This run uses the IHP SG13G2 PDK with a modified .lib file. The gates' delay, capacitance and power values were changed, so the results differ from those of the original IHP SG13G2. The other PDK files (.lef, .gds, wire RC) are unchanged.

[src/rtl/fifo_spi_tx.sv]
// fifo_spi_tx: drains a falling-edge-strobe FIFO and shifts each word out as SPI mode 0.
// Define FIFO_SPI_TX_CS_EN to add the cs_n framing output.
module fifo_spi_tx #(
  parameter int WORD_SIZE = 8,
  parameter int CLK_DIV   = 4,
  parameter bit MSB_FIRST = 1'b1
) (
  input  logic                 clk,
  input  logic                 reset_n,
  input  logic                 enable,
  input  logic [WORD_SIZE-1:0] fifo_q,
  input  logic                 fifo_empty,
  output logic                 fifo_read,
  output logic                 sclk,
  output logic                 mosi,
  output logic                 busy,
`ifdef FIFO_SPI_TX_CS_EN
  output logic                 word_done,
  output logic                 cs_n
`else
  output logic                 word_done
`endif
);

  localparam int         CNT_W    = $clog2(WORD_SIZE + 1);
  localparam logic [7:0] DIV_LAST = 8'(CLK_DIV - 1);
  localparam logic [CNT_W-1:0] BIT_LAST = CNT_W'(WORD_SIZE - 1);

  typedef enum logic [1:0] {
    S_IDLE,
    S_LATCH,
    S_POP,
    S_SHIFT
  } state_t;

  state_t               state, state_d;
  logic [WORD_SIZE-1:0] shift_reg, shift_d;
  logic [CNT_W-1:0]     bit_cnt, bit_cnt_d;
  logic [7:0]           div_cnt, div_d;
  logic                 fifo_read_d, sclk_d, mosi_d, busy_d, word_done_d;
  logic [WORD_SIZE-1:0] shifted;
  logic                 start;

`ifdef FIFO_SPI_TX_CS_EN
  localparam logic [8:0] CS_HOLD = 9'(2 * CLK_DIV);
  logic       cs_n_d;
  logic [8:0] cs_cnt, cs_cnt_d;
`endif

  function automatic logic lead_bit(input logic [WORD_SIZE-1:0] w);
    return MSB_FIRST ? w[WORD_SIZE-1] : w[0];
  endfunction

  function automatic logic [WORD_SIZE-1:0] advance(input logic [WORD_SIZE-1:0] w);
    return MSB_FIRST ? (w << 1) : (w >> 1);
  endfunction

  assign start   = enable && !fifo_empty;
  assign shifted = advance(shift_reg);

  always_comb begin
    state_d     = state;
    shift_d     = shift_reg;
    bit_cnt_d   = bit_cnt;
    div_d       = div_cnt;
    fifo_read_d = fifo_read;
    sclk_d      = sclk;
    mosi_d      = mosi;
    busy_d      = busy;
    word_done_d = 1'b0;
`ifdef FIFO_SPI_TX_CS_EN
    cs_n_d      = cs_n;
    cs_cnt_d    = cs_cnt;
`endif
    case (state)
      S_IDLE: begin
        if (start) begin
          // busy and cs_n assert on entry so they are already high/low during LATCH
          state_d = S_LATCH;
          busy_d  = 1'b1;
`ifdef FIFO_SPI_TX_CS_EN
          cs_n_d   = 1'b0;
          cs_cnt_d = '0;
`endif
        end
`ifdef FIFO_SPI_TX_CS_EN
        else if (cs_cnt != '0) begin
          cs_cnt_d = cs_cnt - 9'd1;
          if (cs_cnt == 9'd1) cs_n_d = 1'b1;
        end
`endif
      end
      S_LATCH: begin
        shift_d     = fifo_q;
        fifo_read_d = 1'b1;
        state_d     = S_POP;
      end
      S_POP: begin
        fifo_read_d = 1'b0;
        mosi_d      = lead_bit(shift_reg);
        sclk_d      = 1'b0;
        bit_cnt_d   = '0;
        div_d       = '0;
        state_d     = S_SHIFT;
      end
      S_SHIFT: begin
        if (div_cnt == DIV_LAST) begin
          div_d = '0;
          if (!sclk) begin
            sclk_d = 1'b1;
          end else begin
            sclk_d = 1'b0;
            if (bit_cnt == BIT_LAST) begin
              word_done_d = 1'b1;
              busy_d      = 1'b0;
              state_d     = S_IDLE;
`ifdef FIFO_SPI_TX_CS_EN
              cs_cnt_d    = CS_HOLD;
`endif
            end else begin
              bit_cnt_d = bit_cnt + CNT_W'(1);
              shift_d   = shifted;
              mosi_d    = lead_bit(shifted);
            end
          end
        end else begin
          div_d = div_cnt + 8'd1;
        end
      end
      default: state_d = S_IDLE;
    endcase
  end

  always_ff @(posedge clk) begin
    if (!reset_n) begin
      state     <= S_IDLE;
      shift_reg <= '0;
      bit_cnt   <= '0;
      div_cnt   <= '0;
      fifo_read <= 1'b0;
      sclk      <= 1'b0;
      mosi      <= 1'b0;
      busy      <= 1'b0;
      word_done <= 1'b0;
`ifdef FIFO_SPI_TX_CS_EN
      cs_n      <= 1'b1;
      cs_cnt    <= '0;
`endif
    end else begin
      state     <= state_d;
      shift_reg <= shift_d;
      bit_cnt   <= bit_cnt_d;
      div_cnt   <= div_d;
      fifo_read <= fifo_read_d;
      sclk      <= sclk_d;
      mosi      <= mosi_d;
      busy      <= busy_d;
      word_done <= word_done_d;
`ifdef FIFO_SPI_TX_CS_EN
      cs_n      <= cs_n_d;
      cs_cnt    <= cs_cnt_d;
`endif
    end
  end

endmodule

[config.mk]
export PLATFORM = ihp-sg13g2
export DESIGN_NAME = fifo_spi_tx
export DESIGN_NICKNAME = d
export VERILOG_FILES = /design/src/rtl/fifo_spi_tx.sv
export SDC_FILE = /design/constraint.sdc
export NUM_CORES = 1
export LEC_CHECK = 0
export ABC_AREA = 1
export BUFFER_PORTS_ARGS = -buffer_cell sg13g2_buf_4
export CORE_MARGIN = 18
export CORE_UTILIZATION = 35
export CTS_BUF_LIST = sg13g2_buf_16
export CTS_CLUSTER_SIZE = 6
export DETAILED_ROUTE_END_ITERATION = 10
export GPL_ROUTABILITY_DRIVEN = 1
export LIB_FILES = /design/modified/sg13g2_stdcell_typ_1p20V_25C.lib
export PLACE_DENSITY = 0.65
export SLEW_MARGIN = 40
export SYNTH_ARGS = -nofsm -noshare
export SYNTH_HDL_FRONTEND = slang
export SYNTH_SLANG_ARGS = --single-unit
[constraint.sdc]
create_clock -name clk -period 1.6 [get_ports clk]
set_input_delay 0.32 -clock clk [delete_from_list [all_inputs] [get_ports clk]]
set_output_delay 0.32 -clock clk [all_outputs]
set_load 0.03 [all_outputs]
[ihp-sg13g2_excerpts/config.mk]
# From ihp-sg13g2/config.mk (excerpt)
# The design's config.mk overrides what is set with ?=.
export DONT_USE_CELLS += \
sg13g2_lgcp_1 \
sg13g2_sighold \
sg13g2_slgcp_1 \
sg13g2_dfrbp_2
export CORE_MARGIN ?= 17.5
export PLACE_DENSITY ?= 0.65
export MIN_ROUTING_LAYER    ?= Metal2
export MAX_ROUTING_LAYER    ?= Metal5
[ihp-sg13g2_excerpts/tech.lef]
# From ihp-sg13g2/lef/sg13g2_tech.lef (excerpt)
LAYER Metal1
  TYPE ROUTING ;
  DIRECTION HORIZONTAL ;
  PITCH 0.42 ;
  WIDTH 0.16 ;
END Metal1
LAYER Metal2
  TYPE ROUTING ;
  DIRECTION VERTICAL ;
  PITCH 0.48 ;
  WIDTH 0.20 ;
END Metal2
LAYER Metal3
  TYPE ROUTING ;
  DIRECTION HORIZONTAL ;
  PITCH 0.42 ;
  WIDTH 0.20 ;
END Metal3
LAYER Metal4
  TYPE ROUTING ;
  DIRECTION VERTICAL ;
  PITCH 0.48 ;
  WIDTH 0.20 ;
END Metal4
LAYER Metal5
  TYPE ROUTING ;
  DIRECTION HORIZONTAL ;
  PITCH 0.42 ;
  WIDTH 0.20 ;
END Metal5
# From ihp-sg13g2/lef/sg13g2_stdcell.lef (excerpt)
SITE CoreSite
  CLASS CORE ;
  SIZE 0.48 BY 3.78 ;
END CoreSite
[ihp-sg13g2_excerpts/setRC.tcl]
# From ihp-sg13g2/setRC.tcl (excerpt)
# Resistance in kohm and capacitance in pF, per um of wire. Final timing uses extracted values instead.
set_layer_rc -layer Metal2 -resistance 2.53519E-03 -capacitance 1.69121E-04
set_layer_rc -layer Metal3 -resistance 1.54329E-03 -capacitance 1.82832E-04
set_layer_rc -layer Metal4 -resistance 6.31424E-04 -capacitance 1.66454E-04
set_layer_rc -layer Metal5 -resistance 6.84051E-04 -capacitance 8.57431E-05
set_wire_rc -signal -resistance 2.07259E-03 -capacitance 1.73072E-04
set_wire_rc -clock -resistance 2.48603E-03 -capacitance 1.44812E-04
[ihp-sg13g2_excerpts/modified/cells.lib]
/* modified .lib: these are not the original PDK's values */
/* Excerpt of the modified library that the flow read. It holds, for a selection of cell families,
   the type with the most instances after synthesis of run 1. Some cells of the worst setup path
   after layout of run 1 are included. Delay tables are given for some arcs of that path, cut to the
   rows and columns near its slews and loads. The other tables are samples, cut to their first index
   points. Everything else is left out. */
/* /design/modified/sg13g2_stdcell_typ_1p20V_25C.lib (modified) */
library (sg13g2_stdcell_typ_1p20V_25C) {
  delay_model : table_lookup;
  capacitive_load_unit (1,pf);
  leakage_power_unit : "1pW";
  time_unit : "1ns";
  voltage_unit : "1V";
  input_threshold_pct_fall : 50;
  input_threshold_pct_rise : 50;
  nom_voltage : 1.2;
  output_threshold_pct_fall : 50;
  output_threshold_pct_rise : 50;
  slew_lower_threshold_pct_fall : 20;
  slew_lower_threshold_pct_rise : 20;
  slew_upper_threshold_pct_fall : 80;
  slew_upper_threshold_pct_rise : 80;
  power_lut_template (POWER_7x7ds1) {
    variable_1 : input_transition_time;
    variable_2 : total_output_net_capacitance;
  }
  lu_table_template (TIMING_DELAY_7x7ds1) {
    variable_1 : input_net_transition;
    variable_2 : total_output_net_capacitance;
  }
  power_lut_template (passive_POWER_7x1ds1) {
    variable_1 : input_transition_time;
  }
  cell (sg13g2_a21oi_1) {
    area : 9.072;
    cell_leakage_power : 144.241;
    pin (Y) {
      direction : "output";
      function : "!((A1*A2)+B1)";
      internal_power () {
        related_pin : "B1";
        rise_power (POWER_7x7ds1) {
          index_1 ("0.0186, 0.0966, 0.174");
          index_2 ("0.001, 0.0234, 0.039");
          values ( \
            "0.00251345, 0.00301494, 0.00296867", \
            "0.00244683, 0.00273601, 0.00278984", \
            "0.00261942, 0.00265021, 0.0027169" \
          );
        }
      }
    }
    pin (A1) {
      direction : "input";
      capacitance : 0.00259197;
    }
    pin (A2) {
      direction : "input";
      capacitance : 0.00262256;
    }
    pin (B1) {
      direction : "input";
      capacitance : 0.00247533;
    }
  }
  cell (sg13g2_a21oi_2) {
    area : 14.5152;
    pin (Y) {
      direction : "output";
      function : "!((A1*A2)+B1)";
      timing () {
        related_pin : "A1";
        timing_sense : negative_unate;
        timing_type : combinational;
        cell_fall (TIMING_DELAY_7x7ds1) {
          index_1 ("0.0186, 0.0966, 0.174");
          index_2 ("0.001, 0.0468");
          values ( \
            "0.0378992, 0.14031", \
            "0.0669101, 0.184443", \
            "0.0846986, 0.223113" \
          );
        }
      }
    }
    pin (A1) {
      direction : "input";
      capacitance : 0.00499921;
    }
    pin (A2) {
      direction : "input";
      capacitance : 0.00522904;
    }
    pin (B1) {
      direction : "input";
      capacitance : 0.00485049;
    }
  }
  cell (sg13g2_and3_1) {
    area : 12.7008;
    cell_leakage_power : 233.193;
    pin (X) {
      direction : "output";
      function : "(A*B*C)";
      timing () {
        related_pin : "A";
        timing_sense : positive_unate;
        timing_type : combinational;
        cell_rise (TIMING_DELAY_7x7ds1) {
          index_1 ("0.0186, 0.0966");
          index_2 ("0.001, 0.0234, 0.039");
          values ( \
            "0.111476, 0.20523, 0.259744", \
            "0.150908, 0.245294, 0.300166" \
          );
        }
      }
    }
    pin (A) {
      direction : "input";
      capacitance : 0.00220608;
    }
    pin (B) {
      direction : "input";
      capacitance : 0.00218754;
    }
    pin (C) {
      direction : "input";
      capacitance : 0.00219456;
    }
  }
  cell (sg13g2_buf_8) {
    area : 23.5872;
    cell_leakage_power : 1011.33;
    pin (X) {
      direction : "output";
      function : "A";
      timing () {
        related_pin : "A";
        timing_sense : positive_unate;
        timing_type : combinational;
        cell_rise (TIMING_DELAY_7x7ds1) {
          index_1 ("0.0186, 0.0966, 0.174");
          index_2 ("0.001, 0.1872");
          values ( \
            "0.0893926, 0.205938", \
            "0.149886, 0.268312", \
            "0.189242, 0.31081" \
          );
        }
      }
    }
    pin (A) {
      direction : "input";
      capacitance : 0.00890841;
    }
  }
  cell (sg13g2_dfrbpq_1) {
    area : 48.9888;
    cell_leakage_power : 612.619;
    pin (Q) {
      direction : "output";
      function : "IQ";
    }
    pin (CLK) {
      direction : "input";
      capacitance : 0.00296356;
      internal_power () {
        rise_power (passive_POWER_7x1ds1) {
          index_1 ("0.0186, 0.0966");
          values ( \
            "0.0159074, 0.0153511" \
          );
        }
      }
    }
    pin (D) {
      direction : "input";
      capacitance : 0.00151899;
    }
    pin (RESET_B) {
      direction : "input";
      capacitance : 0.00544273;
    }
    ff (IQ,IQN) {
      clear : "RESET_B'";
      clocked_on : "CLK";
      next_state : "D";
    }
  }
  cell (sg13g2_dfrbpq_2) {
    area : 50.8032;
    pin (Q) {
      direction : "output";
      function : "IQ";
      timing () {
        related_pin : "CLK";
        timing_sense : non_unate;
        timing_type : rising_edge;
        cell_rise (TIMING_DELAY_7x7ds1) {
          index_1 ("0.0186, 0.0966");
          index_2 ("0.001, 0.0468");
          values ( \
            "0.269641, 0.385184", \
            "0.330095, 0.445624" \
          );
        }
      }
    }
    pin (CLK) {
      direction : "input";
      capacitance : 0.00297359;
    }
    pin (D) {
      direction : "input";
      capacitance : 0.00152291;
    }
    pin (RESET_B) {
      direction : "input";
      capacitance : 0.00548987;
    }
    ff (IQ,IQN) {
      clear : "RESET_B'";
      clocked_on : "CLK";
      next_state : "D";
    }
  }
  cell (sg13g2_inv_1) {
    area : 5.4432;
    cell_leakage_power : 91.9847;
    pin (Y) {
      direction : "output";
      function : "!(A)";
      timing () {
        related_pin : "A";
        timing_sense : negative_unate;
        timing_type : combinational;
        cell_rise (TIMING_DELAY_7x7ds1) {
          index_1 ("0.0186, 0.0966, 0.174");
          index_2 ("0.001, 0.0234");
          values ( \
            "0.0224155, 0.0925376", \
            "0.0434184, 0.138843", \
            "0.0539106, 0.175523" \
          );
        }
      }
    }
    pin (A) {
      direction : "input";
      capacitance : 0.00306817;
    }
  }
  cell (sg13g2_nand2_2) {
    area : 10.8864;
    cell_leakage_power : 183.078;
    pin (Y) {
      direction : "output";
      function : "!(A*B)";
      timing () {
        related_pin : "B";
        timing_sense : negative_unate;
        timing_type : combinational;
        cell_fall (TIMING_DELAY_7x7ds1) {
          index_1 ("0.0186, 0.0966, 0.174, 0.3294");
          index_2 ("0.001, 0.0468");
          values ( \
            "0.0479619, 0.190455", \
            "0.0820184, 0.243319", \
            "0.101139, 0.288435", \
            "0.125036, 0.362506" \
          );
        }
      }
    }
    pin (A) {
      direction : "input";
      capacitance : 0.00525612;
    }
    pin (B) {
      direction : "input";
      capacitance : 0.00537034;
    }
  }
  cell (sg13g2_nor2_1) {
    area : 7.2576;
    cell_leakage_power : 93.7036;
    pin (Y) {
      direction : "output";
      function : "!(A+B)";
      internal_power () {
        related_pin : "B";
        rise_power (POWER_7x7ds1) {
          index_1 ("0.0186, 0.0966, 0.174");
          index_2 ("0.001, 0.0234, 0.039");
          values ( \
            "0.00240467, 0.00285444, 0.00285714", \
            "0.00231487, 0.00258177, 0.00262", \
            "0.00248076, 0.00255796, 0.00257845" \
          );
        }
      }
    }
    pin (A) {
      direction : "input";
      capacitance : 0.00328393;
    }
    pin (B) {
      direction : "input";
      capacitance : 0.00315258;
    }
  }
  cell (sg13g2_nor2_2) {
    area : 10.8864;
    pin (Y) {
      direction : "output";
      function : "!(A+B)";
      timing () {
        related_pin : "A";
        timing_sense : negative_unate;
        timing_type : combinational;
        cell_rise (TIMING_DELAY_7x7ds1) {
          index_1 ("0.0186, 0.0966");
          index_2 ("0.0234, 0.039");
          values ( \
            "0.106203, 0.15156", \
            "0.136898, 0.183051" \
          );
        }
      }
    }
    pin (A) {
      direction : "input";
      capacitance : 0.00626759;
    }
    pin (B) {
      direction : "input";
      capacitance : 0.00605267;
    }
  }
  cell (sg13g2_tiehi) {
    area : 7.2576;
    cell_leakage_power : 66.1954;
    pin (L_HI) {
      direction : "output";
      function : "1";
    }
  }
  cell (sg13g2_xnor2_1) {
    area : 14.5152;
    cell_leakage_power : 183.081;
    pin (Y) {
      direction : "output";
      function : "!(A^B)";
      timing () {
        related_pin : "A";
        timing_sense : non_unate;
        timing_type : combinational;
        cell_rise (TIMING_DELAY_7x7ds1) {
          index_1 ("0.0186, 0.0966");
          index_2 ("0.001, 0.0234");
          values ( \
            "0.0750666, 0.257253", \
            "0.113074, 0.301645" \
          );
        }
      }
    }
    pin (A) {
      direction : "input";
      capacitance : 0.004385;
    }
    pin (B) {
      direction : "input";
      capacitance : 0.00396888;
    }
  }
}
Results with the modified .lib:
After elaboration in Yosys (flattened, before gate mapping)
Index checks and enable logic that the tools add are counted.
Storage, ports and cells
  word-level logic and storage cells: 63
  flip-flop bits (word level): 27
  output and inout bits: 5
Cells by class
  reduce and logical (&&, ||, !) cells: 13
  eq/ne operators: 10
  add/sub/neg operators: 2
  mux-type cells: 29
Operator list (count)
  8-bit 2-to-1 mux: 4
  8-bit one-hot mux with 2 select lines: 2
  4-bit AND reduction: 4
  4-bit 2-to-1 mux: 3
  1-bit 2-to-1 mux: 10
  2-bit != test (second input constant): 5
  8-bit by 1-bit adder with 8-bit output (second input constant): 1
  8-bit by 2-bit equality test with 1-bit output (second input constant): 1
  2-bit 2-to-1 mux: 4
  1-bit one-hot mux with 2 select lines: 4
  2-bit one-hot mux with 4 select lines: 1
  4-bit one-hot mux with 2 select lines: 1
  2-bit nonzero test: 4
  5-bit AND reduction: 1
  4-bit by 1-bit adder with 4-bit output (second input constant): 1
  2-bit equality test (second input constant): 2
  4-bit by 3-bit equality test with 1-bit output (second input constant): 1
  2-bit by 1-bit equality test with 1-bit output (second input constant): 1
  2-bit logical NOT: 1
  2-bit AND reduction: 1
  1-bit logical AND: 1
  1-bit logical NOT: 1

Depth between registers and ports, before layout
Gate-level depths: netlist of run 1.
  word-level depth: 5
  mapped depth: 10
  mapped depth without buffers: 10

Worst setup path before layout of run 1
Ideal clock, no wire load.
  path kind: flip-flop to flip-flop
  start: register state[1]
  end: register shift_reg[5]
  arrival: 1.105 ns
  path slack: 0.282 ns
  stages on the path, launching flop included: 8
  data required time: 1.388 ns
  library setup time: 0.212 ns
  buffers on the path: 2
  period minus slack after synthesis: 1.318 ns
  cell sequence: dfrbpq_1 > nand2_2 > buf_4 > buf_8 > nor2b_1 > a21oi_1 > nor2b_1 > nor3_1
On the way
  cells in the longest elaborated chain, start to end: 3
RTL lines
  from (decl): RTL line 36  | state_t state, state_d;
  from (signal assigned): RTL line 150  | state <= state_d;
  2-bit equality test or 2-bit by 1-bit equality test with 1-bit output (tied branches): RTL line 75  | case (state)
  2-bit != test (no line) or 2-bit nonzero test (tied branches)
  4-bit AND reduction (no line)
  to (signal assigned): RTL line 151  | shift_reg <= shift_d;
  to (decl): RTL line 37  | logic [WORD_SIZE-1:0] shift_reg, shift_d;
Several ways; a longest one is shown, not always the timed one.
A chain may end at the register's enable or synchronous reset.

Worst setup path after layout of run 1
  start: register div_cnt[0]
  end: register shift_reg[5]
On the way
  cells in the longest elaborated chain, start to end: 3
RTL lines
  from (decl): RTL line 39  | logic [7:0] div_cnt, div_d;
  from (signal assigned): RTL line 153  | div_cnt <= div_d;
  8-bit by 2-bit equality test with 1-bit output: RTL line 107  | if (div_cnt == DIV_LAST) begin
  2-bit != test (no line)
  4-bit AND reduction (no line)
Every way passes these cells.

The excerpt's cells in the synthesized netlist of run 1
Cells by type
  a21oi_1: count 35, area 317.5 um^2
  dfrbpq_1: count 27, area 1322.7 um^2
  nor2_1: count 27, area 196.0 um^2
  inv_1: count 25, area 136.1 um^2
  nand2_2: count 5, area 54.4 um^2
  nor2_2: count 3, area 32.7 um^2
  buf_8: count 2, area 47.2 um^2
  a21oi_2: count 1, area 14.5 um^2
  xnor2_1: count 1, area 14.5 um^2
  and3_1: count 1, area 12.7 um^2
  tiehi: count 1, area 7.3 um^2
  other types (9): count 60, area 555.1 um^2
  all cells: count 188, area 2710.6 um^2

Worst setup path after layout of run 1, arc by arc
With extracted wires. A load is pins plus wire; the timer also models wire resistance, so a delay can differ from the table's value at that load.
Start of the path
  path kind: flip-flop to flip-flop
  clock arrival at the launching flip-flop: 0.2325 ns
Arcs
  dfrbpq_2: timing arc CLK->Q, edge in and out rise->rise, input wire delay 0.0000 ns, input slew 0.0380 ns, load 0.0200 pF, cell delay 0.3326 ns
  nand2_2: timing arc B->Y, edge in and out rise->fall, input wire delay 0.0002 ns, input slew 0.0851 ns, load 0.0232 pF, cell delay 0.1536 ns
  nor2b_2: timing arc A->Y, edge in and out fall->rise, input wire delay 0.0001 ns, input slew 0.1278 ns, load 0.0097 pF, cell delay 0.0860 ns
  a21oi_2: timing arc A1->Y, edge in and out rise->fall, input wire delay 0.0001 ns, input slew 0.0730 ns, load 0.0210 pF, cell delay 0.1075 ns
  nor2_2: timing arc A->Y, edge in and out fall->rise, input wire delay 0.0002 ns, input slew 0.0884 ns, load 0.0320 pF, cell delay 0.1588 ns
  nand2_2: timing arc B->Y, edge in and out rise->fall, input wire delay 0.0002 ns, input slew 0.1467 ns, load 0.0425 pF, cell delay 0.2551 ns
  nor2b_1: timing arc A->Y, edge in and out fall->rise, input wire delay 0.0008 ns, input slew 0.2311 ns, load 0.0039 pF, cell delay 0.1005 ns
  nor3_1: timing arc C->Y, edge in and out rise->fall, input wire delay 0.0000 ns, input slew 0.0841 ns, load 0.0042 pF, cell delay 0.0534 ns
End of the path
  arrival: 1.4816 ns
  data required time: 1.6269 ns
  path slack: 0.1453 ns

Results with the modified .lib:
==> metrics.md, run 1 <==
| Metric | Value |
|---|---|
| Tapcells inserted | 0 |
| Internal power contribution | 2450 uW |
| Metal2 track utilization from global routing | 9.85% |
| Flip-flop and latch count after synthesis | 27 |
| Sequential area share after synthesis | between 40% and 50% |
| TritonCTS clock tree | built |
| Ratio of cells with drive above 1 in the final layout | 16.1% |
| Post-synthesis share of cell area spent on and, or, nand and nor gates | between 20% and 30% |
| Wire length of the first global-routing pass | 7.37 mm |
| Placeable core area | around 7600 sq um |
| Period Utilization, post-route | 90.9% |
| Max cap viols | 0 |
| Initial detailed-routing violation count | between 60 and 70 |
| CTS sink cnt | 27 |
| Post-Route Hold Slack | between 300 and 400 ps |
| Peak per-stage delay on the critical path | 330 ps |
| Final Routed Wirelength | about 4.5 mm |
| Clock slew at reported path FFs | 40 ps |
| Port bufs | 16 |
| Startpoint Class | register |
| Overall global routing resource usage | 4.23% |
| Ordered cell list for the critical path | nand2_2, nor2b_2, a21oi_2, nor2_2, nand2_2, nor2b_1, nor3_1 |
| Critical Path End Type | register |
| Multiplexer fraction of the synthesized cell area | 0% |
| Type of the setup path with the least slack | reg2reg |
| Maximum net fanout on the critical path | 8 |
| Class of the tightest hold or removal check | in2reg |
| Root buffer cell | sg13g2_buf_16 |
| Sw Share | ~14% |
| Number of levels the H-tree was split into | 2 |
| Post-detailed-route via-to-cell ratio | 5.20 |
| Final sum of negative setup slack | 0 ps |
| Number of nets in the finished design | ~270 |
| ANT cells | 0 |
| Post-synthesis cell type count | 20 |
| Post-detailed-route count of antenna-violating nets | 0 |
| TritonCTS buffer count | 5 |
| Number of buffers added to fix hold violations after cts | 0 |
| Number of antenna violations at the first check in global routing | 0 |
| Avg Synthesized Cell Area | 14.4 sq um |
| Timing-limited maximum frequency | a little under 0.7 GHz |
| Sequential share of power | about half |
| Setup Skew | about 2.2 ps |
| Data arrival time of the critical path | 1480 ps |
| Number of standard cells in the layout, taps in and fillers out | 255 |
| Drt wl/cell | between 15 and 20 um |
| Share of power burned in combinational logic | 12.3% |
| Power after layout | ~2800 uW |
| Share of the synthesized area in the top cell type | 48.8% |
| Total Die Area | about 15,000 sq um |
| Switching component of the power | 393 uW |
| Power density of the placed cells | around 810 nW/um^2 |
| Library cell with the largest summed area after synthesis | sg13g2_dfrbpq_1 |
| Number of top-level pins | 17 |
| Combinational family with the most area after synthesis | simple AND/OR/NAND/NOR gates |
| Compound-cell area share of the yosys netlist | approximately 14% |
| Crit path max-delay cell type | sg13g2_dfrbpq_2 |
| Cell with the most instances on the worst path | sg13g2_nand2_2 |
| Crit path required time | approximately 1600 ps |
| FILL cells | about 480 |
| Die Ht | around 120 um |
| Buffer levels on the longest clock path | 2 |
| Initial core utilization | a little over a third |
| Xor/xnor cell area share of the yosys netlist | less than 1% |
| Vias | 1,326 |
| Worst vdd rail ir drop | 3.52 mV |
| Global routing's busiest layer | Metal2 |
| Most numerous cell types in the synthesized netlist | 35 x sg13g2_a21oi_1, 27 x sg13g2_dfrbpq_1, 27 x sg13g2_nor2_1, 25 x sg13g2_inv_1, 25 x sg13g2_nor2b_1 |
| Final Max Tran Viols | 0 |
| Placed wire-length estimate | about 3.4 mm |
| Synthesized instance count | around 190 |
| Die boundary width | approximately 120 um |
| Number of remaining DRC errors | 0 |
| Relative slew slack | 88.5% |
| Most common flop cell mapped by yosys | sg13g2_dfrbpq_1 |
| Clock group share of total power | between 30% and 40% |
| Pin slew with the least headroom to its limit | slightly below 300 ps |
| Metal4 demand-to-capacity share in global routing | less than 1% |
| Cell area after synthesis | around 2700 sq um |
| Layout Area Growth over Synthesis | 28.7% |
| Largest net degree at the start of global routing | 9 |
| Metal3 Use GR | ~7.3% |
| Number of search-and-repair iterations in the first detailed-routing pass | 4 |
| Dominant cell by count in the synthesized netlist | sg13g2_a21oi_1 |
| Number of max-fanout violations in the final report | 0 |
| # rows | 23 |
| Run status | complete, no violations |
| Source-to-sink clock delay at the later pin of the worst-skew pair | roughly 230 ps |
| Synth warnings | 1 |
| Number of failing hold endpoints at the final stage | 0 |
| Lkg Pwr | 0.316 uW |
| Via count of the first global-routing pass | between 1,000 and 1,500 |
| Leading post-synthesis cells by cell area | sg13g2_dfrbpq_1 49%, sg13g2_a21oi_1 12%, sg13g2_nor2b_1 8.4%, sg13g2_nor2_1 7.2%, sg13g2_nor3_1 6.7% |
| Final RePlAce weighted congestion | roughly 0.47 |
| Total global routing overflow | 0 |
| Cells after DPL | around 240 |
| # setup viols final | 0 |
| Time the worst path needs with I/O delays and setup | 1450 ps |
-- cells by family after synthesis --
| logic type | Yosys count |
|---|---|
| and+or+nand+nor | 89 |
| buffers and inverters | 30 |
| AOI/OAI and AO/OA | 40 |
| xor gates and xnor gates | 1 |
| other | 1 |
| DFF | 27 |
-- worst max-delay path: cells and delay by family, from the launching register on --
kind | cells | cell delay (ps)
DFF | 1 | 330
AOI/OAI and AO/OA | 1 | 110
and+or+nand+nor | 6 | 810
-- path summary, 6_finish.rpt --
check / start / endpoint / slack [ps] / cells after the start
worst max register to register: div_cnt[0] / shift_reg[5] / 150 / 7
worst min-delay path: reset_n / word_done / 370 / 3
worst max-delay path: div_cnt[0] / shift_reg[5] / 150 / 7
worst min register to register: bit_cnt[3] / bit_cnt[3] / 430 / 2
-- power groups by stage --
stage | logic [uW] | clock network (uW) | registers, uW
3_5_place_dp | 327 | 0 | 1490
3_3_place_gp | 327 | 0 | 1490
5_1_grt | 386 | 1060 | 1480
2_1_floorplan | 200 | 0 | 1500
4_1_cts | 332 | 1040 | 1470
6_report | 350 | 1020 | 1470
-- cells in the final DEF, fill, tap and decap left out, types with 5 or more instances in the layout --
cell type        instances
sg13g2_nor2_1           26
sg13g2_buf_16            5
sg13g2_dfrbpq_1         23
sg13g2_nor3_1           20
sg13g2_nor2b_1          24
sg13g2_nand2_2           5
sg13g2_a21oi_1          35
sg13g2_inv_1            26
sg13g2_buf_4            17
sg13g2_tiehi            27
sg13g2_buf_1            20
-- timing repair --
action | CTS | global route
pin swaps | 1 | 4
hold endpoints to repair | 0 | 0
setup endpoints to repair | 1 | 14
setup buffers | 2 | 8
gates resized for setup | 1 | 8
-- metrics by stage --
stage | utilization, % | cell area, sq um | worst slack, ps
after floorplan | - | 2900 | 282
after global placement | 41.7 | 3160 | 6.61
after detailed placement | 41.7 | 3160 | 1.78
after CTS | 44.9 | 3410 | 28.4
after global routing | 45.9 | 3490 | -27.1
final | 45.9 | 3490 | 145
-- layout make-up --
class,count,area [sq um],area share (%)
inverters,25,136,3.90
multi-input cells,130,1180,33.7
clock buffers,5,227,6.50
clock inverters,1,5.44,0.156
tie cells,27,196,5.62
repair buffers,40,419,12.0
flip-flops and latches,27,1330,38.1
-- metal layers --
metal | part of all wire (%) | wire, um
Metal2 | 49 | 2210
Metal3 | 47 | 2100
Metal4 | 3.5 | 154
Metal5 | 0 | 0
No activity file was read; power rests on OpenSTA's default activity.
==> run 2, diff against run 1 <==
--- a/config.mk
+++ b/config.mk
@@ -15,6 +15,7 @@
 export GPL_ROUTABILITY_DRIVEN = 1
 export LIB_FILES = /design/modified/sg13g2_stdcell_typ_1p20V_25C.lib
 export PLACE_DENSITY = 0.65
+export RECOVER_POWER = 50
 export SLEW_MARGIN = 40
 export SYNTH_ARGS = -nofsm -noshare
 export SYNTH_HDL_FRONTEND = slang
Results with the modified .lib:
==> run 2 against run 1 <==
Compared with the run above:
- global-route usage stayed put
- cell count stayed put
- flip-flop and latch count stayed put
- critical path type unchanged
- largest power group unchanged
==> metrics.md, run 2 (synthesis gave the netlist of run 1 again) <==
| Metric | Value |
|---|---|
| Final critical-path setup slack | 145 ps (-0.0180 ps) |
| FILL cells | 486 (+0.41%) |
| Buffer levels on the longest clock path | 2 (unchanged) |
| Share of power burned in combinational logic | 11.7% (-0.6 points) |
| Final Max Tran Viols | 0 (unchanged) |
| Post-Route Hold Slack | 367 ps (-0.00300 ps) |
| Initial core utilization | 35.7% (unchanged) |
| Clock group share of total power | 36.2% (+0.3 points) |
| # rows | 23 (unchanged) |
| Number of failing hold endpoints at the final stage | 0 (unchanged) |
| Port bufs | 16 (unchanged) |
| Tapcells inserted | 0 (unchanged) |
| Post-detailed-route count of antenna-violating nets | 0 (unchanged) |
| Root buffer cell | sg13g2_buf_16 |
| Total global routing overflow | 0 (unchanged) |
| WL Metal2 | 2.20 mm (-0.14%) |
| Max cap viols | 0 (unchanged) |
| DR WL Metal3 | 2.10 mm (about the same) |
| Number of antenna violations at the first check in global routing | 0 (unchanged) |
| Clock slew at reported path FFs | 40 ps (about the same) |
| Relative slew slack | 88.5% (unchanged) |
| Die boundary width | 124 um (unchanged) |
| # setup viols final | 0 (unchanged) |
| Leading cell types in the layout, fill and taps excluded | 35 x sg13g2_a21oi_1, 27 x sg13g2_tiehi, 26 x sg13g2_inv_1, 26 x sg13g2_nor2_1, 25 x sg13g2_buf_1 |
| Data arrival time of the critical path | 1480 ps (about the same) |
| Number of levels the H-tree was split into | 2 (unchanged) |
| Number of top-level pins | 17 (unchanged) |
| Number of buffers added to fix hold violations after cts | 0 (unchanged) |
| Run status | complete, no violations |
| Final sum of negative setup slack | 0 ps (unchanged) |
| Crit path required time | 1630 ps (about the same) |
| WL Metal4 | 154 um (unchanged) |
| Worst vdd rail ir drop | 3.52 mV (about the same) |
| Critical Path End Type | register |
| Layout Area Growth over Synthesis | 27.4% |
| Internal power contribution | 2430 uW (-0.81%) |
| Pin slew with the least headroom to its limit | 289 ps (unchanged) |
| TritonCTS buffer count | 5 (unchanged) |
| Number of nets in the finished design | 268 (unchanged) |
| Class of the tightest hold or removal check | in2reg |
| Most frequent standard cell in the layout excluding fill and tap cells | sg13g2_a21oi_1 |
| Vias | 1,325 (-0.075%) |
| Sw Share | 13.9% (+0.062 points) |
| Source-to-sink clock delay at the later pin of the worst-skew pair | 230 ps (about the same) |
| Ratio of cells with drive above 1 in the final layout | 14.1% (-2.0 points) |
| Switching component of the power | 391 uW (-0.29%) |
| Timing-limited maximum frequency | 0.687 GHz (about the same) |
| Time the worst path needs with I/O delays and setup | 1450 ps (+0.0180 ps) |
| Via count of the first global-routing pass | 1,353 (unchanged) |
| Wire length of the first global-routing pass | 7.37 mm (unchanged) |
| Drt wl/cell | 17.5 um (about the same) |
| Type of the setup path with the least slack | reg2reg |
| ANT cells | 0 (unchanged) |
| Lkg Pwr | 0.317 uW (+0.25%) |
| Die Ht | 124 um (unchanged) |
| Power density of the placed cells | 817 nW/um^2 (+0.31%) |
| Power after layout | 2820 uW (-0.74%) |
| Number of remaining DRC errors | 0 (unchanged) |
| Number of max-fanout violations in the final report | 0 (unchanged) |
| Placed wire-length estimate | 3.37 mm (unchanged) |
| Overall global routing resource usage | 4.23% (unchanged) |
| Maximum net fanout on the critical path | 8 (unchanged) |
| Period Utilization, post-route | 90.9% (about the same) |
| Post-detailed-route via-to-cell ratio | 5.20 (about the same) |
| Initial detailed-routing violation count | 57 (-6.6%) |
| Final RePlAce weighted congestion | 0.474 (unchanged) |
| Sequential share of power | 52.1% (+0.3 points) |
| CTS sink cnt | 27 (unchanged) |
| Total Die Area | 15,400 sq um (unchanged) |
| Startpoint Class | register |
| Placeable core area | 7600 sq um (unchanged) |
| Final Routed Wirelength | 4.46 mm (about the same) |
| Largest net degree at the start of global routing | 9 (unchanged) |
| Utilization of the core after routing | 45.5% (-0.48 points) |
| TritonCTS clock tree | built |
| Setup Skew | 2.17 ps (-0.00256 ps) |
| Worst setup slack after placement | 1.78 ps (unchanged) |
| Number of search-and-repair iterations in the first detailed-routing pass | 4 (unchanged) |
==> run 2: cell types whose count changed in the layout (fill, tap and decap cells not counted) <==
cell | before | now
sg13g2_buf_4 | 17 | 12
sg13g2_buf_1 | 20 | 25
==> run 2: path summary, 6_finish.rpt <==
kind              slack, ps  startpoint            to  cells past startpoint
hold reg to reg         430  bit_cnt[3]    bit_cnt[3]                      2
setup reg to reg        150  div_cnt[0]  shift_reg[5]                      7
setup / recovery        150  div_cnt[0]  shift_reg[5]                      7
hold / removal          370     reset_n     word_done                      3
==> run 2: final cells by class <==
type	instances	area (sq um)	area share, %
Clock inverter	1	5.44	0.158
Sequential cell	27	1330	38.5
Clock buffer	5	227	6.57
Tie cell	27	196	5.68
Timing Repair Buffer	40	383	11.1
Multi-Input combinational cell	130	1180	34.1
Inverter	25	136	3.94
==> run 2: metrics by stage <==
step,cells,cell area (sq um)
3_3_place_gp,239,3160
4_1_cts,247,3410
5_1_grt,255,3450
3_5_place_dp,239,3160
2_1_floorplan,214,2900
6_report,255,3450
==> run 2: worst max-delay path, stage by stage (launching register included) <==
cell and delay [ps]:
sg13g2_dfrbpq_2 330, sg13g2_nand2_2 150, sg13g2_nor2b_2 90, sg13g2_a21oi_2 110, sg13g2_nor2_2 160, sg13g2_nand2_2 260, sg13g2_nor2b_1 100, sg13g2_nor3_1 50
==> run 2: routing by layer <==
layer	vias to the layer above	share of wire (%)	global-route usage (%)
Metal4	0	3.5	0.0610
Metal1	743	-	-
Metal2	558	49	9.85
Metal3	24	47	7.30
Metal5	-	0	0
==> run 2: what timing repair did <==
action	CTS	global route
pin swaps	1	4
endpoints found under the hold margin	0	0
resized for setup	1	8
setup buffers	2	8
setup endpoints to repair	1	14
==> run 2: power by group through the flow <==
stage               logic [uW]  registers, uW  clock network, uW
floorplan                  200           1500                  0
global placement           327           1490                  0
detailed placement         327           1490                  0
CTS                        332           1470               1040
global route               365           1480               1060
finish                     330           1470               1020
==> run 3, diff against run 2 <==
--- a/config.mk
+++ b/config.mk
@@ -7,6 +7,8 @@
 export LEC_CHECK = 0
 export ABC_AREA = 1
 export BUFFER_PORTS_ARGS = -buffer_cell sg13g2_buf_4
+export CELL_PAD_IN_SITES_DETAIL_PLACEMENT = 2
+export CELL_PAD_IN_SITES_GLOBAL_PLACEMENT = 2
 export CORE_MARGIN = 18
 export CORE_UTILIZATION = 35
 export CTS_BUF_LIST = sg13g2_buf_16
@@ -14,7 +16,7 @@
 export DETAILED_ROUTE_END_ITERATION = 10
 export GPL_ROUTABILITY_DRIVEN = 1
 export LIB_FILES = /design/modified/sg13g2_stdcell_typ_1p20V_25C.lib
-export PLACE_DENSITY = 0.65
+export PLACE_DENSITY = 0.88
 export RECOVER_POWER = 50
 export SLEW_MARGIN = 40
 export SYNTH_ARGS = -nofsm -noshare
Results with the modified .lib:
==> run 3 against run 2 <==
Compared with the run above:
- global-route usage grew 1.2 points
- fmax shrank 2.7%
- cell count shrank 2.0%
- non-clock buffer count shrank 5
- via count grew 0.38%
- hold slack lost 3.5 ps
- clock skew grew 0.53 ps
- core utilization grew 0.38 points
- count of clock-buffer cells in the layout is the same
==> metrics.md, run 3 (synthesis gave the netlist of run 1 again) <==
| Metric | Value |
|---|---|
| Period Utilization, post-route | 93.5% (+2.5 points) |
| Total global routing overflow | 0 (unchanged) |
| Number of levels the H-tree was split into | 2 (unchanged) |
| Initial detailed-routing violation count | 62 (+8.8%) |
| Crit path required time | 1610 ps (-20 ps) |
| Leading cell types in the layout, fill and taps excluded | 35 x sg13g2_a21oi_1, 27 x sg13g2_tiehi, 26 x sg13g2_inv_1, 26 x sg13g2_nor2_1, 24 x sg13g2_nor2b_1 |
| Count of buffering cells on the critical path with inverters included | 2 (+2) |
| Die Ht | 124 um (unchanged) |
| Number of search-and-repair iterations in the first detailed-routing pass | 3 (-1) |
| Final Routed Wirelength | 5.68 mm (+27%) |
| Maximum net fanout on the critical path | 8 (unchanged) |
| Worst vdd rail ir drop | 5.55 mV (+58%) |
| Final critical-path setup slack | 105 ps (-40.7 ps) |
| WL Metal2 | 3.40 mm (+54%) |
| Class of the tightest hold or removal check | in2reg |
| Crit path max-delay cell type | sg13g2_dfrbpq_2 |
| Finished Cell Area | 3480 sq um (+0.84%) |
| Vias | 1,330 (+0.38%) |
| Tapcells inserted | 0 (unchanged) |
| TritonCTS buffer count | 5 (unchanged) |
| Setup Skew | 2.71 ps (+0.532 ps) |
| Drt wl/cell | 22.7 um (+30%) |
| Number of antenna violations at the first check in global routing | 0 (unchanged) |
| Startpoint Class | register |
| Critical register-to-register path startpoint | state[0] |
| Pin slew with the least headroom to its limit | 305 ps (+15.4 ps) |
| Post-detailed-route via-to-cell ratio | 5.32 (+2.4%) |
| Number of standard cells in the layout, taps in and fillers out | 250 (-2.0%) |
| WHS Path Cells | 3 (unchanged) |
| Reg2Reg Capture Point | shift_reg[4] |
| Number of nets in the finished design | 263 (-1.9%) |
| Data arrival time of the critical path | 1500 ps (+20 ps) |
| Ordered cell list for the critical path | nand2_2, buf_8, buf_2, nor2b_1, a21oi_1, nor2b_1, nor3_1 |
| Initial core utilization | 35.7% (unchanged) |
| Power density of the placed cells | 822 nW/um^2 (+0.60%) |
| Largest net degree at the start of global routing | 9 (unchanged) |
| Worst Reg-to-Reg Cells | 7 (unchanged) |
| Power after layout | 2860 uW (+1.4%) |
| Lkg Pwr | 0.312 uW (-1.5%) |
| WL Metal4 | 20 um (-87%) |
| Total Die Area | 15,400 sq um (unchanged) |
| Root buffer cell | sg13g2_buf_16 |
| Via count of the first global-routing pass | 1,485 (+9.8%) |
| Max cap viols | 0 (unchanged) |
| Number of top-level pins | 17 (unchanged) |
| Critical Path End Type | register |
| Run status | complete, no violations |
| Die boundary width | 124 um (unchanged) |
| Time the worst path needs with I/O delays and setup | 1500 ps (+40.7 ps) |
| Top delay family on crit path | simple AND/OR/NAND/NOR gates |
| Number of failing hold endpoints at the final stage | 0 (unchanged) |
| Most frequent standard cell in the layout excluding fill and tap cells | sg13g2_a21oi_1 |
| Source-to-sink clock delay at the later pin of the worst-skew pair | 240 ps (about the same) |
| Layout Area Growth over Synthesis | 28.4% |
| # rows | 23 (unchanged) |
| Type of the setup path with the least slack | reg2reg |
| Launch point of the worst hold path | reset_n |
| Relative slew slack | 87.9% (-0.61 points) |
| Overall global routing resource usage | 5.41% (+1.2 points) |
| Number of max-fanout violations in the final report | 0 (unchanged) |
| Final Max Tran Viols | 0 (unchanged) |
| ANT cells | 0 (unchanged) |
| Placeable core area | 7600 sq um (unchanged) |
| Port bufs | 16 (unchanged) |
| CTS sink cnt | 27 (unchanged) |
| Endpoint of the worst hold path | word_done |
| Placed cell area | 3180 sq um (+0.46%) |
| Clock slew at reported path FFs | 40 ps (about the same) |
| Buffer levels on the longest clock path | 2 (unchanged) |
| Final sum of negative setup slack | 0 ps (unchanged) |
| Wire length of the first global-routing pass | 9.39 mm (+27%) |
| Timing-limited maximum frequency | 0.669 GHz (-2.7%) |
| Number of buffers added to fix hold violations after cts | 0 (unchanged) |
| DR WL Metal3 | 2.26 mm (+7.6%) |
| Cell with the most instances on the worst path | sg13g2_nor2b_1 |
| Post-detailed-route count of antenna-violating nets | 0 (unchanged) |
| # setup viols final | 0 (unchanged) |
| Ratio of cells with drive above 1 in the final layout | 17.6% (+3.5 points) |
| Number of remaining DRC errors | 0 (unchanged) |
| Worst setup slack after placement | 57.3 ps (+55.5 ps) |
| Register-to-register setup slack | 100 ps (-40 ps) |
| Peak per-stage delay on the critical path | 330 ps (about the same) |
| Final RePlAce weighted congestion | 0.471 (-0.63%) |
| Cells after DPL | 239 (unchanged) |
| Placed wire-length estimate | 4.17 mm (+24%) |
| TritonCTS clock tree | built |
## run 3: worst max path at each step
| stage | from | endpoint | slack (ps) | cells past startpoint |
|---|---|---|---|---|
| 2_1_floorplan | state[1] | shift_reg[5] | 280 | 7 |
| 3_3_place_gp | state[0] | busy | 40 | 8 |
| 3_5_place_dp | state[0] | busy | 60 | 8 |
| 4_1_cts | state[1] | busy | 20 | 11 |
| 5_1_grt | div_cnt[0] | shift_reg[4] | -1 | 7 |
| 6_report | state[0] | shift_reg[4] | 100 | 7 |
## run 3: timing repair
action,in CTS,in global routing
setup buffers,0,5
setup endpoints to repair,1,17
pin swaps,0,5
gates cloned,0,0
resized for setup,1,16
## run 3: layout make-up
type | count | area, sq um
Fill cell | 523 | 4110
Sequential cell | 27 | 1340
Multi-Input combinational cell | 130 | 1190
Timing Repair Buffer | 35 | 396
Clock buffer | 5 | 227
Tie cell | 27 | 196
Inverter | 25 | 136
Clock inverter | 1 | 5.44
## run 3: tightest hold or removal path, cell delays in order
cell and delay, ps:
sg13g2_buf_4 100, sg13g2_nand4_1 80, sg13g2_nor2b_1 50
## run 3: per-layer routing
metal   vias to the layer above  share of wire, %  track usage, %
Metal1                      732                 -               -
Metal4                        0              0.35               0
Metal5                        -                 0               0
Metal2                      593                60            14.5
Metal3                        5                40            7.98
## run 3: power by group
part,switching [uW],internal [uW],total [uW]
clock network,210,820,1030
logic,181,181,362
registers,25.1,1450,1470
total,415,2450,2860
## run 3: through the flow
stage	hold WS, ps	utilization, %
after floorplan	389	-
after global placement	405	41.9
after detailed placement	414	41.9
after CTS	355	45.0
after global routing	366	45.8
final	363	45.8
